==> src/rtl/label_search_if.sv <==
// rtl/label_search_if.sv - request/response and table-write bundle for label_search
//
// Purpose: groups the table write port, the search request/response
// handshakes and the busy flag of label_search. Clock and reset stay plain
// module ports.
//
// Parameters:
//   IDX_W   label index width
//   ADDR_W  address width
//
// Signals (direction as seen by the slave, i.e. label_search):
//   wr_en      in   table write strobe
//   wr_idx     in   entry to write
//   wr_addr    in   address stored into the entry (also sets its valid bit)
//   req_valid  in   search request
//   req_ready  out  high only while idle
//   req_addr   in   address to search for
//   rsp_valid  out  result available
//   rsp_ready  in   consumer accepts result
//   rsp_hit    out  1 = match found
//   rsp_idx    out  matching index, 0 on miss
//   busy       out  high while scanning or holding a response
//
// Modports: master (requester / table programmer), slave (label_search).

interface label_search_if #(
  parameter int IDX_W  = 4,
  parameter int ADDR_W = 16
);

  logic              wr_en;
  logic [IDX_W-1:0]  wr_idx;
  logic [ADDR_W-1:0] wr_addr;

  logic              req_valid;
  logic              req_ready;
  logic [ADDR_W-1:0] req_addr;

  logic              rsp_valid;
  logic              rsp_ready;
  logic              rsp_hit;
  logic [IDX_W-1:0]  rsp_idx;

  logic              busy;

  modport master (
    output wr_en, wr_idx, wr_addr,
    output req_valid, req_addr,
    output rsp_ready,
    input  req_ready,
    input  rsp_valid, rsp_hit, rsp_idx,
    input  busy
  );

  modport slave (
    input  wr_en, wr_idx, wr_addr,
    input  req_valid, req_addr,
    input  rsp_ready,
    output req_ready,
    output rsp_valid, rsp_hit, rsp_idx,
    output busy
  );

endinterface

==> src/rtl/label_search.sv <==
// rtl/label_search.sv - reverse jump-label resolver (address -> label index)
//
// Purpose: holds a programmable table of NUM_LABELS {valid, addr} entries and
// answers "which label holds this address?" by scanning one entry per clock
// in ascending index order, so the lowest matching index wins.
//
// Ports:
//   clk      in   rising-edge clock
//   reset_n  in   synchronous active-low reset
//   bus      label_search_if.slave
//            wr_en/wr_idx/wr_addr   table write (accepted in every state)
//            req_valid/req_ready/req_addr   search request
//            rsp_valid/rsp_ready/rsp_hit/rsp_idx   search response
//            busy                   high while scanning or responding
//
// Parameters:
//   NUM_LABELS  number of table entries (must be <= 2**IDX_W)
//   IDX_W       label index width
//   ADDR_W      address width
//
// Build option:
//   LABEL_SEARCH_PRELOAD_EN  when defined, reset loads entries 0..8 with a
//                            fixed set of valid addresses instead of
//                            clearing the whole table.
//
// Every output except req_ready comes straight from a flop; req_ready is a
// decode of the state register.

module label_search #(
  parameter int NUM_LABELS = 16,
  parameter int IDX_W      = 4,
  parameter int ADDR_W     = 16
) (
  input  logic         clk,
  input  logic         reset_n,
  label_search_if.slave bus
);

  localparam logic [IDX_W-1:0] last_idx    = IDX_W'(NUM_LABELS - 1);
  localparam logic [IDX_W:0]   num_entries = (IDX_W + 1)'(NUM_LABELS);

  typedef enum logic [1:0] {
    st_idle = 2'd0,
    st_scan = 2'd1,
    st_resp = 2'd2
  } state_t;

  state_t state_q;
  state_t state_d;

  // Label table.
  logic              valid_q [NUM_LABELS];
  logic [ADDR_W-1:0] addr_q  [NUM_LABELS];

  // Search datapath.
  logic [ADDR_W-1:0] key_q;
  logic [IDX_W-1:0]  cnt_q;

  // Registered outputs.
  logic              rsp_valid_q;
  logic              rsp_hit_q;
  logic [IDX_W-1:0]  rsp_idx_q;
  logic              busy_q;

  logic accept;
  logic entry_match;
  logic scan_last;
  logic wr_in_range;

`ifdef LABEL_SEARCH_PRELOAD_EN
  // Reset image of the table in the preload build.
  function automatic logic [ADDR_W-1:0] preload_addr(input int i);
    case (i)
      0:       return ADDR_W'(10);
      1:       return ADDR_W'(22);
      2:       return ADDR_W'(76);
      3:       return ADDR_W'(101);
      4:       return ADDR_W'(123);
      5:       return ADDR_W'(131);
      6:       return ADDR_W'(8);
      7:       return ADDR_W'(37);
      8:       return ADDR_W'(16);
      default: return '0;
    endcase
  endfunction

  function automatic logic preload_valid(input int i);
    return (i < 9);
  endfunction
`endif

  assign accept      = bus.req_valid && (state_q == st_idle);
  // The compare reads the registered table, so a write landing on the same
  // edge as the compare of that entry is only seen from the next cycle on.
  assign entry_match = valid_q[cnt_q] && (addr_q[cnt_q] == key_q);
  assign scan_last   = (cnt_q == last_idx);
  // Writes to indices beyond the table are dropped.
  assign wr_in_range = ({1'b0, bus.wr_idx} < num_entries);

  // ---------------------------------------------------------------------------
  // Label table: reset image, then writes in any state.
  // ---------------------------------------------------------------------------
  always_ff @(posedge clk) begin
    if (!reset_n) begin
      for (int i = 0; i < NUM_LABELS; i++) begin
`ifdef LABEL_SEARCH_PRELOAD_EN
        valid_q[i] <= preload_valid(i);
        addr_q[i]  <= preload_addr(i);
`else
        valid_q[i] <= 1'b0;
        addr_q[i]  <= '0;
`endif
      end
    end else if (bus.wr_en && wr_in_range) begin
      valid_q[bus.wr_idx] <= 1'b1;
      addr_q[bus.wr_idx]  <= bus.wr_addr;
    end
  end

  // ---------------------------------------------------------------------------
  // FSM state register.
  // ---------------------------------------------------------------------------
  always_ff @(posedge clk) begin
    if (!reset_n) begin
      state_q <= st_idle;
    end else begin
      state_q <= state_d;
    end
  end

  // ---------------------------------------------------------------------------
  // FSM next state.
  // ---------------------------------------------------------------------------
  always_comb begin
    state_d = state_q;
    case (state_q)
      st_idle: begin
        if (bus.req_valid) begin
          state_d = st_scan;
        end
      end
      st_scan: begin
        if (entry_match || scan_last) begin
          state_d = st_resp;
        end
      end
      st_resp: begin
        // rsp_valid is high for the whole of this state, so rsp_ready alone
        // completes the handshake.
        if (bus.rsp_ready) begin
          state_d = st_idle;
        end
      end
      default: begin
        state_d = st_idle;
      end
    endcase
  end

  // ---------------------------------------------------------------------------
  // Search datapath and registered outputs.
  // ---------------------------------------------------------------------------
  always_ff @(posedge clk) begin
    if (!reset_n) begin
      key_q       <= '0;
      cnt_q       <= '0;
      rsp_valid_q <= 1'b0;
      rsp_hit_q   <= 1'b0;
      rsp_idx_q   <= '0;
      busy_q      <= 1'b0;
    end else begin
      // Output flags track the state being entered so they line up with it.
      rsp_valid_q <= (state_d == st_resp);
      busy_q      <= (state_d != st_idle);

      if (accept) begin
        key_q <= bus.req_addr;
        cnt_q <= '0;
      end

      if (state_q == st_scan) begin
        if (entry_match) begin
          rsp_hit_q <= 1'b1;
          rsp_idx_q <= cnt_q;
        end else if (scan_last) begin
          rsp_hit_q <= 1'b0;
          rsp_idx_q <= '0;
        end else begin
          cnt_q <= cnt_q + IDX_W'(1);
        end
      end
    end
  end

  assign bus.req_ready = (state_q == st_idle);
  assign bus.rsp_valid = rsp_valid_q;
  assign bus.rsp_hit   = rsp_hit_q;
  assign bus.rsp_idx   = rsp_idx_q;
  assign bus.busy      = busy_q;

endmodule
==> src/flat_wrapper.sv <==
// flat-port wrapper written by rule: the top's interface ports become plain ports
module label_search_flat 
#(
  parameter int NUM_LABELS = 16,
  parameter int IDX_W      = 4,
  parameter int ADDR_W     = 16
)
  (clk, reset_n, bus_wr_en, bus_wr_idx, bus_wr_addr, bus_req_valid, bus_req_addr, bus_rsp_ready, bus_req_ready, bus_rsp_valid, bus_rsp_hit, bus_rsp_idx, bus_busy);
  label_search_if #(.IDX_W(IDX_W), .ADDR_W(ADDR_W)) bus_i ();
  input  logic clk;
  input  logic reset_n;
  input wire logic [$bits(bus_i.wr_en)-1:0] bus_wr_en;
  input wire logic [$bits(bus_i.wr_idx)-1:0] bus_wr_idx;
  input wire logic [$bits(bus_i.wr_addr)-1:0] bus_wr_addr;
  input wire logic [$bits(bus_i.req_valid)-1:0] bus_req_valid;
  input wire logic [$bits(bus_i.req_addr)-1:0] bus_req_addr;
  input wire logic [$bits(bus_i.rsp_ready)-1:0] bus_rsp_ready;
  output wire logic [$bits(bus_i.req_ready)-1:0] bus_req_ready;
  output wire logic [$bits(bus_i.rsp_valid)-1:0] bus_rsp_valid;
  output wire logic [$bits(bus_i.rsp_hit)-1:0] bus_rsp_hit;
  output wire logic [$bits(bus_i.rsp_idx)-1:0] bus_rsp_idx;
  output wire logic [$bits(bus_i.busy)-1:0] bus_busy;
  assign bus_i.wr_en = bus_wr_en;
  assign bus_i.wr_idx = bus_wr_idx;
  assign bus_i.wr_addr = bus_wr_addr;
  assign bus_i.req_valid = bus_req_valid;
  assign bus_i.req_addr = bus_req_addr;
  assign bus_i.rsp_ready = bus_rsp_ready;
  assign bus_req_ready = bus_i.req_ready;
  assign bus_rsp_valid = bus_i.rsp_valid;
  assign bus_rsp_hit = bus_i.rsp_hit;
  assign bus_rsp_idx = bus_i.rsp_idx;
  assign bus_busy = bus_i.busy;
  label_search #(.NUM_LABELS(NUM_LABELS), .IDX_W(IDX_W), .ADDR_W(ADDR_W)) u_core (.clk(clk), .reset_n(reset_n), .bus(bus_i));
endmodule
==> config.mk <==
export PLATFORM = ihp-sg13g2
export DESIGN_NAME = label_search_flat
export DESIGN_NICKNAME = d
export VERILOG_FILES = /design/src/rtl/label_search_if.sv /design/src/rtl/label_search.sv /design/src/flat_wrapper.sv
export SDC_FILE = /design/constraint.sdc
export NUM_CORES = 1
export LEC_CHECK = 0
export BUFFER_PORTS_ARGS = -buffer_cell sg13g2_buf_2
export CAP_MARGIN = 25
export CORE_MARGIN = 24
export CORE_UTILIZATION = 24
export DETAILED_ROUTE_END_ITERATION = 10
export PLACE_DENSITY_LB_ADDON = 0.1
export SLEW_MARGIN = 15
export SYNTH_ARGS = -nofsm -noshare
export SYNTH_HDL_FRONTEND = slang
export SYNTH_SLANG_ARGS = --single-unit
export TNS_END_PERCENT = 1
==> constraint.sdc <==
create_clock -name clk -period 4.2 [get_ports clk]
set_input_delay 0.42 -clock clk [delete_from_list [all_inputs] [get_ports clk]]
set_output_delay 0.42 -clock clk [all_outputs]
set_load 0.02 [all_outputs]
==> impl_metrics.json, run 1 <==
{
  "num_antenna_cells": 0,
  "ys.warnings.count": 1,
  "cts_repair_resize_count": 0,
  "min_period_ns": 2.76,
  "powerDensity_mw_per_mm2": 213,
  "ff2ff_path_depth": 11,
  "chipWidth_um": 386,
  "grt_remaining_overflow": 0,
  "fp.coreArea_sq_mm": 0.112,
  "ir_worst_vdd_uv": 3020,
  "synth_xor_area_frac": 0.0116,
  "netlist_top_cells_area": "dfrbpq_1, nand2_1, mux4_1, o21ai_1, buf_1",
  "path_cells": "buf_2, buf_1, mux4_1, mux2_1, mux2_1, xor2_1, nor4_2, nand4_1, buf_1, nand3b_1, nand4_1",
  "min_path_type": "reg -> reg",
  "synth-seq-cells": 300,
  "status": "completed",
  "gp_congestion": 0.489,
  "relSlewSlack": 0.583,
  "crit_fanout": 8,
  "numCtsBuffers": 47,
  "cts_setup_buffers": 0,
  "cts_buffer_depth": 3,
  "crit_path_end_kind": "flip-flop",
  "pin_count": 49,
  "rsz0062_at_grt": "false",
  "drc": 0,
  "final_nets": 2008,
  "vias": 11199,
  "syn_avg_cell_area_sq_um": 17.9,
  "ant_nets": 0,
  "rows": 88,
  "first_pass_iters": 4,
  "power.total_w": 0.00685,
  "synth_simple_gate_area_frac": 0.173,
  "drv_slew": 0,
  "finClkSkew_ns": 0.00483,
  "start_util": 0.244,
  "grt_pass1_vias": 11964,
  "synth_top_area_cell": "dfrbpq_1",
  "synth_ff_type": "dfrbpq_1",
  "tightest_slew_ns": 1.05,
  "initialDrtViolationCount": 403,
  "worstSetupPathType": "reg -> reg",
  "htree_levels": 3,
  "port_buffers": 48,
  "fillers": 7510,
  "tap_cells": 0,
  "r2r-end": "u_core.cnt_q[0]$_SDFF_PN0_",
  "cp_slowest_cell": "buf_1",
  "critPathMaxStageDelay_ns": 0.38,
  "synth_seq_area_share": 0.535,
  "syn_inst": 1530,
  "die_h_um": 386,
  "hold_viol": 0,
  "p_leak_nw": 5150,
  "post-route-period-util": 0.657,
  "crit_path_start": "u_core.cnt_q[1]$_SDFF_PN0_",
  "area_growth_pct": 17.3,
  "drive_above_1_share": 0.0554,
  "die_area_sq_mm": 0.149,
  "wl_per_cell_um": 33.7,
  "stdcell_area_sq_mm": 0.0322,
  "routed_wl_mm": 66.3,
  "cp.arrival_ns": 2.91,
  "synth_compound_area_frac": 0.108,
  "worstPathRequired_ns": 4.36,
  "cts_root_buf": "buf_16",
  "clkTransAtPathRegs_ns": 0.03,
  "critPathLaunchType": "flip-flop",
  "ys_types": 32,
  "cts_hold_buffers": 0,
  "track_usage": 0.0580,
  "grt_max_degree": 9,
  "clkSinkCount": 300,
  "synth_top_area_frac": 0.535,
  "antenna_found_initial": 0,
  "crit_path_end": "u_core.cnt_q[0]$_SDFF_PN0_",
  "syn_area_sq_mm": 0.0275,
  "grt_first_pass_wirelength_mm": 95.8,
  "reg2reg_from": "u_core.cnt_q[1]$_SDFF_PN0_",
  "clock_latency_ns": 0.28,
  "r2r_setup_slack_ns": 1.44,
  "drv_cap": 0,
  "dp_hpwl_mm": 50.6,
  "max_freq_mhz": 363,
  "layout_commonest_cell": "nand2_1",
  "cts_tree": "built",
  "setup_tns_ns": 0,
  "fanout_violations": 0,
  "placed_cell_area_sq_mm": 0.0300,
  "synthMuxAreaShare": 0.115,
  "synth_comb_area_leader": "simple AND/OR/NAND/NOR gates",
  "finalSetupViolations": 0,
  "layout_common_cells": "nand2_1, dfrbpq_1, tiehi",
  "avgViaCountPerCell": 5.69
}
-- report_power, final --
part,internal (W),switching (W)
logic,0.000111,0.000165
clock network,0.00170,0.000920
registers,0.00393,0.0000243
-- worst max-delay path: cells and delay by family, from the launching register on --
family / cells / cell delay [ns]
buffers and inverters: 3 / 0.84
xor gates and xnor gates: 1 / 0.12
DFF: 1 / 0.34
and+or+nand+nor: 4 / 0.70
muxes: 3 / 0.61
-- kinds of logic (layout without fill, tap and decap cells) --
group           count (synthesis)  in the layout
compound gates                318            318
buf+inv                       157            296
mux                           103            103
flops                         300            300
simple gates                  629            629
xor+xnor                       22             22
other cells                     1            300
-- flip-flops by register name (all words and copies together) (netlist names) --
signal,count
u_core.addr_q,256
u_core.key_q,16
u_core.valid_q,16
u_core.bus.rsp_idx,4
u_core.cnt_q,4
u_core.state_q,2
u_core.bus.busy,1
u_core.bus.rsp_hit,1
-- metal layers --
metal,track usage,up-vias,wire (um)
Metal1,-,6046,-
Metal5,0,-,7
Metal4,0,2,483
Metal3,0.106,68,32900
Metal2,0.127,5083,32900
-- through the flow --
stage | hold slack (ns) | utilization | instances | setup slack (ns)
finish | 0.288 | 0.286 | 1968 | 1.44
global route | 0.248 | 0.286 | 1968 | 1.14
CTS | 0.254 | 0.286 | 1968 | 1.35
detailed placement | 0.286 | 0.267 | 1918 | 1.39
global placement | 0.281 | 0.267 | 1918 | 1.41
floorplan | 0.272 | - | 1829 | 2.50
-- cell usage after synthesis, types with 2 or more instances --
cell	count
mux2_1	38
nand2_1	543
or2_1	3
buf_8	12
nand3b_1	3
nor3_2	2
nor2b_1	6
o21ai_1	265
buf_16	4
nor2_1	19
nand2b_1	3
nand4_1	8
and2_1	9
buf_2	2
buf_4	9
nand3_1	24
nor3_1	5
a21oi_1	24
xnor2_1	12
a21o_1	17
mux4_1	65
dfrbpq_1	300
inv_1	5
a22oi_1	11
buf_1	125
xor2_1	10
-- layout make-up --
type | instances | area, sq um | share of cell area
multi-input cells | 1072 | 11200 | 0.348
tie cells | 300 | 2180 | 0.0676
clock inverters | 1 | 10.9 | 0.000338
inverters | 5 | 27.2 | 0.000845
repair buffers | 241 | 1860 | 0.0576
clock buffers | 49 | 2220 | 0.0690
flip-flops and latches | 300 | 14700 | 0.456
-- worst min path at each step --
| stage | slack, ns | from | cells past startpoint | to |
|---|---|---|---|---|
| after detailed placement | 0.29 | u_core.addr_q[5][9]$_SDFFCE_PN0P_ | 2 | u_core.addr_q[5][9]$_SDFFCE_PN0P_ |
| after CTS | 0.25 | bus_wr_addr[13] | 3 | u_core.addr_q[1][13]$_SDFFCE_PN0P_ |
| final | 0.29 | u_core.addr_q[9][9]$_SDFFCE_PN0P_ | 2 | u_core.addr_q[9][9]$_SDFFCE_PN0P_ |
| after floorplan | 0.27 | u_core.addr_q[10][0]$_SDFFCE_PN0P_ | 2 | u_core.addr_q[10][0]$_SDFFCE_PN0P_ |
| after global placement | 0.28 | u_core.addr_q[2][12]$_SDFFCE_PN0P_ | 2 | u_core.addr_q[2][12]$_SDFFCE_PN0P_ |
| after global routing | 0.25 | bus_wr_addr[13] | 3 | u_core.addr_q[1][13]$_SDFFCE_PN0P_ |
Note: power is estimated with default switching activity, not from simulation.
==> inputs of run 2 (changes only) <==
==> constraint.sdc (replaced) <==
create_clock -name clk -period 2.8 [get_ports clk]
set_input_delay 0.28 -clock clk [delete_from_list [all_inputs] [get_ports clk]]
set_output_delay 0.28 -clock clk [all_outputs]
set_load 0.02 [all_outputs]
==> impl_metrics.json, run 2 (synthesis gave the netlist of run 1 again) <==
{
  "grt_first_pass_wirelength_mm": 96.7,
  "initialDrtViolationCount": 342,
  "drv_slew": 0,
  "layout_common_cells": "nand2_1, dfrbpq_1, tiehi",
  "htree_levels": 3,
  "num_antenna_cells": 0,
  "cts_tree": "built",
  "cts_root_buf": "buf_16",
  "grt_remaining_overflow": 0,
  "port_buffers": 48,
  "place_ws_ns": 0.438,
  "crit_path_end_kind": "flip-flop",
  "worstSetupPathType": "reg -> reg",
  "layout_commonest_cell": "nand2_1",
  "antenna_found_initial": 0,
  "drive_above_1_share": 0.0692,
  "grt_pass1_vias": 12099,
  "vias": 11416,
  "cts_repair_resize_count": 0,
  "die_h_um": 386,
  "ir_worst_vdd_uv": 15700,
  "cts_buffer_depth": 3,
  "rows": 88,
  "die_area_sq_mm": 0.149,
  "ant_nets": 0,
  "tap_cells": 0,
  "pin_count": 49,
  "gp_congestion": 0.489,
  "final_nets": 2034,
  "final-instance-count-excl-fill": 1994,
  "grt_max_degree": 9,
  "fp.coreArea_sq_mm": 0.112,
  "clock_latency_ns": 0.28,
  "start_util": 0.244,
  "drc": 0,
  "finClkSkew_ns": 0.00718,
  "place_inst": 1944,
  "relSlewSlack": 0.652,
  "post-route-period-util": 0.829,
  "top_register": "u_core.addr_q",
  "track_usage": 0.0586,
  "min_path_type": "in -> reg",
  "crit_fanout": 8,
  "largest_reg_flops": 256,
  "critPathLaunchType": "flip-flop",
  "setup_tns_ns": 0,
  "min_period_ns": 2.32,
  "finalSetupViolations": 0,
  "status": "completed",
  "wl_per_cell_um": 33.3,
  "hold_viol": 0,
  "cp.arrival_ns": 2.48,
  "numCtsBuffers": 47,
  "worstPathRequired_ns": 2.96,
  "area_growth_pct": 18.5,
  "powerDensity_mw_per_mm2": 317,
  "chipWidth_um": 386,
  "clkSinkCount": 300,
  "drv_cap": 0,
  "cts_hold_buffers": 0,
  "largest_registers": "u_core.addr_q (256), u_core.key_q (16), u_core.valid_q (16)",
  "p_leak_nw": 5130,
  "routed_wl_mm": 66.4,
  "fanout_violations": 0,
  "dp_hpwl_mm": 50.8,
  "cts_setup_buffers": 0,
  "clkTransAtPathRegs_ns": 0.03,
  "tightest_slew_ns": 0.872,
  "avgViaCountPerCell": 5.73,
  "setup_ws_ns": 0.480,
  "rsz0062_at_grt": "false",
  "max_freq_mhz": 431,
  "first_pass_iters": 4
}
-- run 2: stage by stage --
step | total power [W] | hold WS, ns | cell area (sq um) | util
final | 0.0103 | 0.167 | 32600 | 0.290
after global routing | 0.0106 | 0.106 | 32600 | 0.290
after CTS | 0.0104 | 0.102 | 32600 | 0.290
after detailed placement | 0.00641 | 0.285 | 30300 | 0.270
after global placement | 0.00641 | 0.282 | 30300 | 0.270
after floorplan | 0.00626 | 0.272 | 29600 | -
-- run 2: path summary, 6_finish.rpt --
path              slack (ns)  cells past startpoint                          startpoint                            endpoint
setup / recovery        0.48                     10          u_core.cnt_q[3]$_SDFF_PN0_          u_core.cnt_q[0]$_SDFF_PN0_
hold / removal          0.17                      3                     bus_wr_addr[10]  u_core.addr_q[5][10]$_SDFFCE_PN0P_
setup reg to reg        0.48                     10          u_core.cnt_q[3]$_SDFF_PN0_          u_core.cnt_q[0]$_SDFF_PN0_
hold reg to reg         0.29                      2  u_core.addr_q[14][8]$_SDFFCE_PN0P_  u_core.addr_q[14][8]$_SDFFCE_PN0P_
-- run 2: per-layer routing --
| layer | GRT usage | up-vias | wire length [um] |
|---|---|---|---|
| Metal5 | 0 | - | 28 |
| Metal4 | 0 | 4 | 516 |
| Metal3 | 0.109 | 86 | 33700 |
| Metal2 | 0.126 | 5227 | 32200 |
| Metal1 | - | 6099 | - |
-- run 2: final cells by class --
class / instances / area (sq um)
clock buffer: 49 / 2220
clock inverter: 1 / 10.9
fill: 7510 / 79900
inverter: 5 / 27.2
multi-input combinational: 1072 / 11200
sequential: 300 / 14700
tie: 300 / 2180
timing repair buffer: 267 / 2210
-- run 2: power breakdown --
group	switching (W)	internal [W]	total, W
sequential	0.0000351	0.00589	0.00593
combinational	0.000255	0.000173	0.000429
clock	0.00139	0.00255	0.00395
-- run 2: worst max-delay path, cell delays in order (launching register included) --
cell and delay (ns):
dfrbpq_1 0.31, buf_1 0.40, mux4_1 0.35, a22oi_1 0.10, and2_1 0.14, xor2_1 0.16, and4_1 0.18, nand4_1 0.19
buf_1 0.19, nand3b_1 0.13, nand4_1 0.06
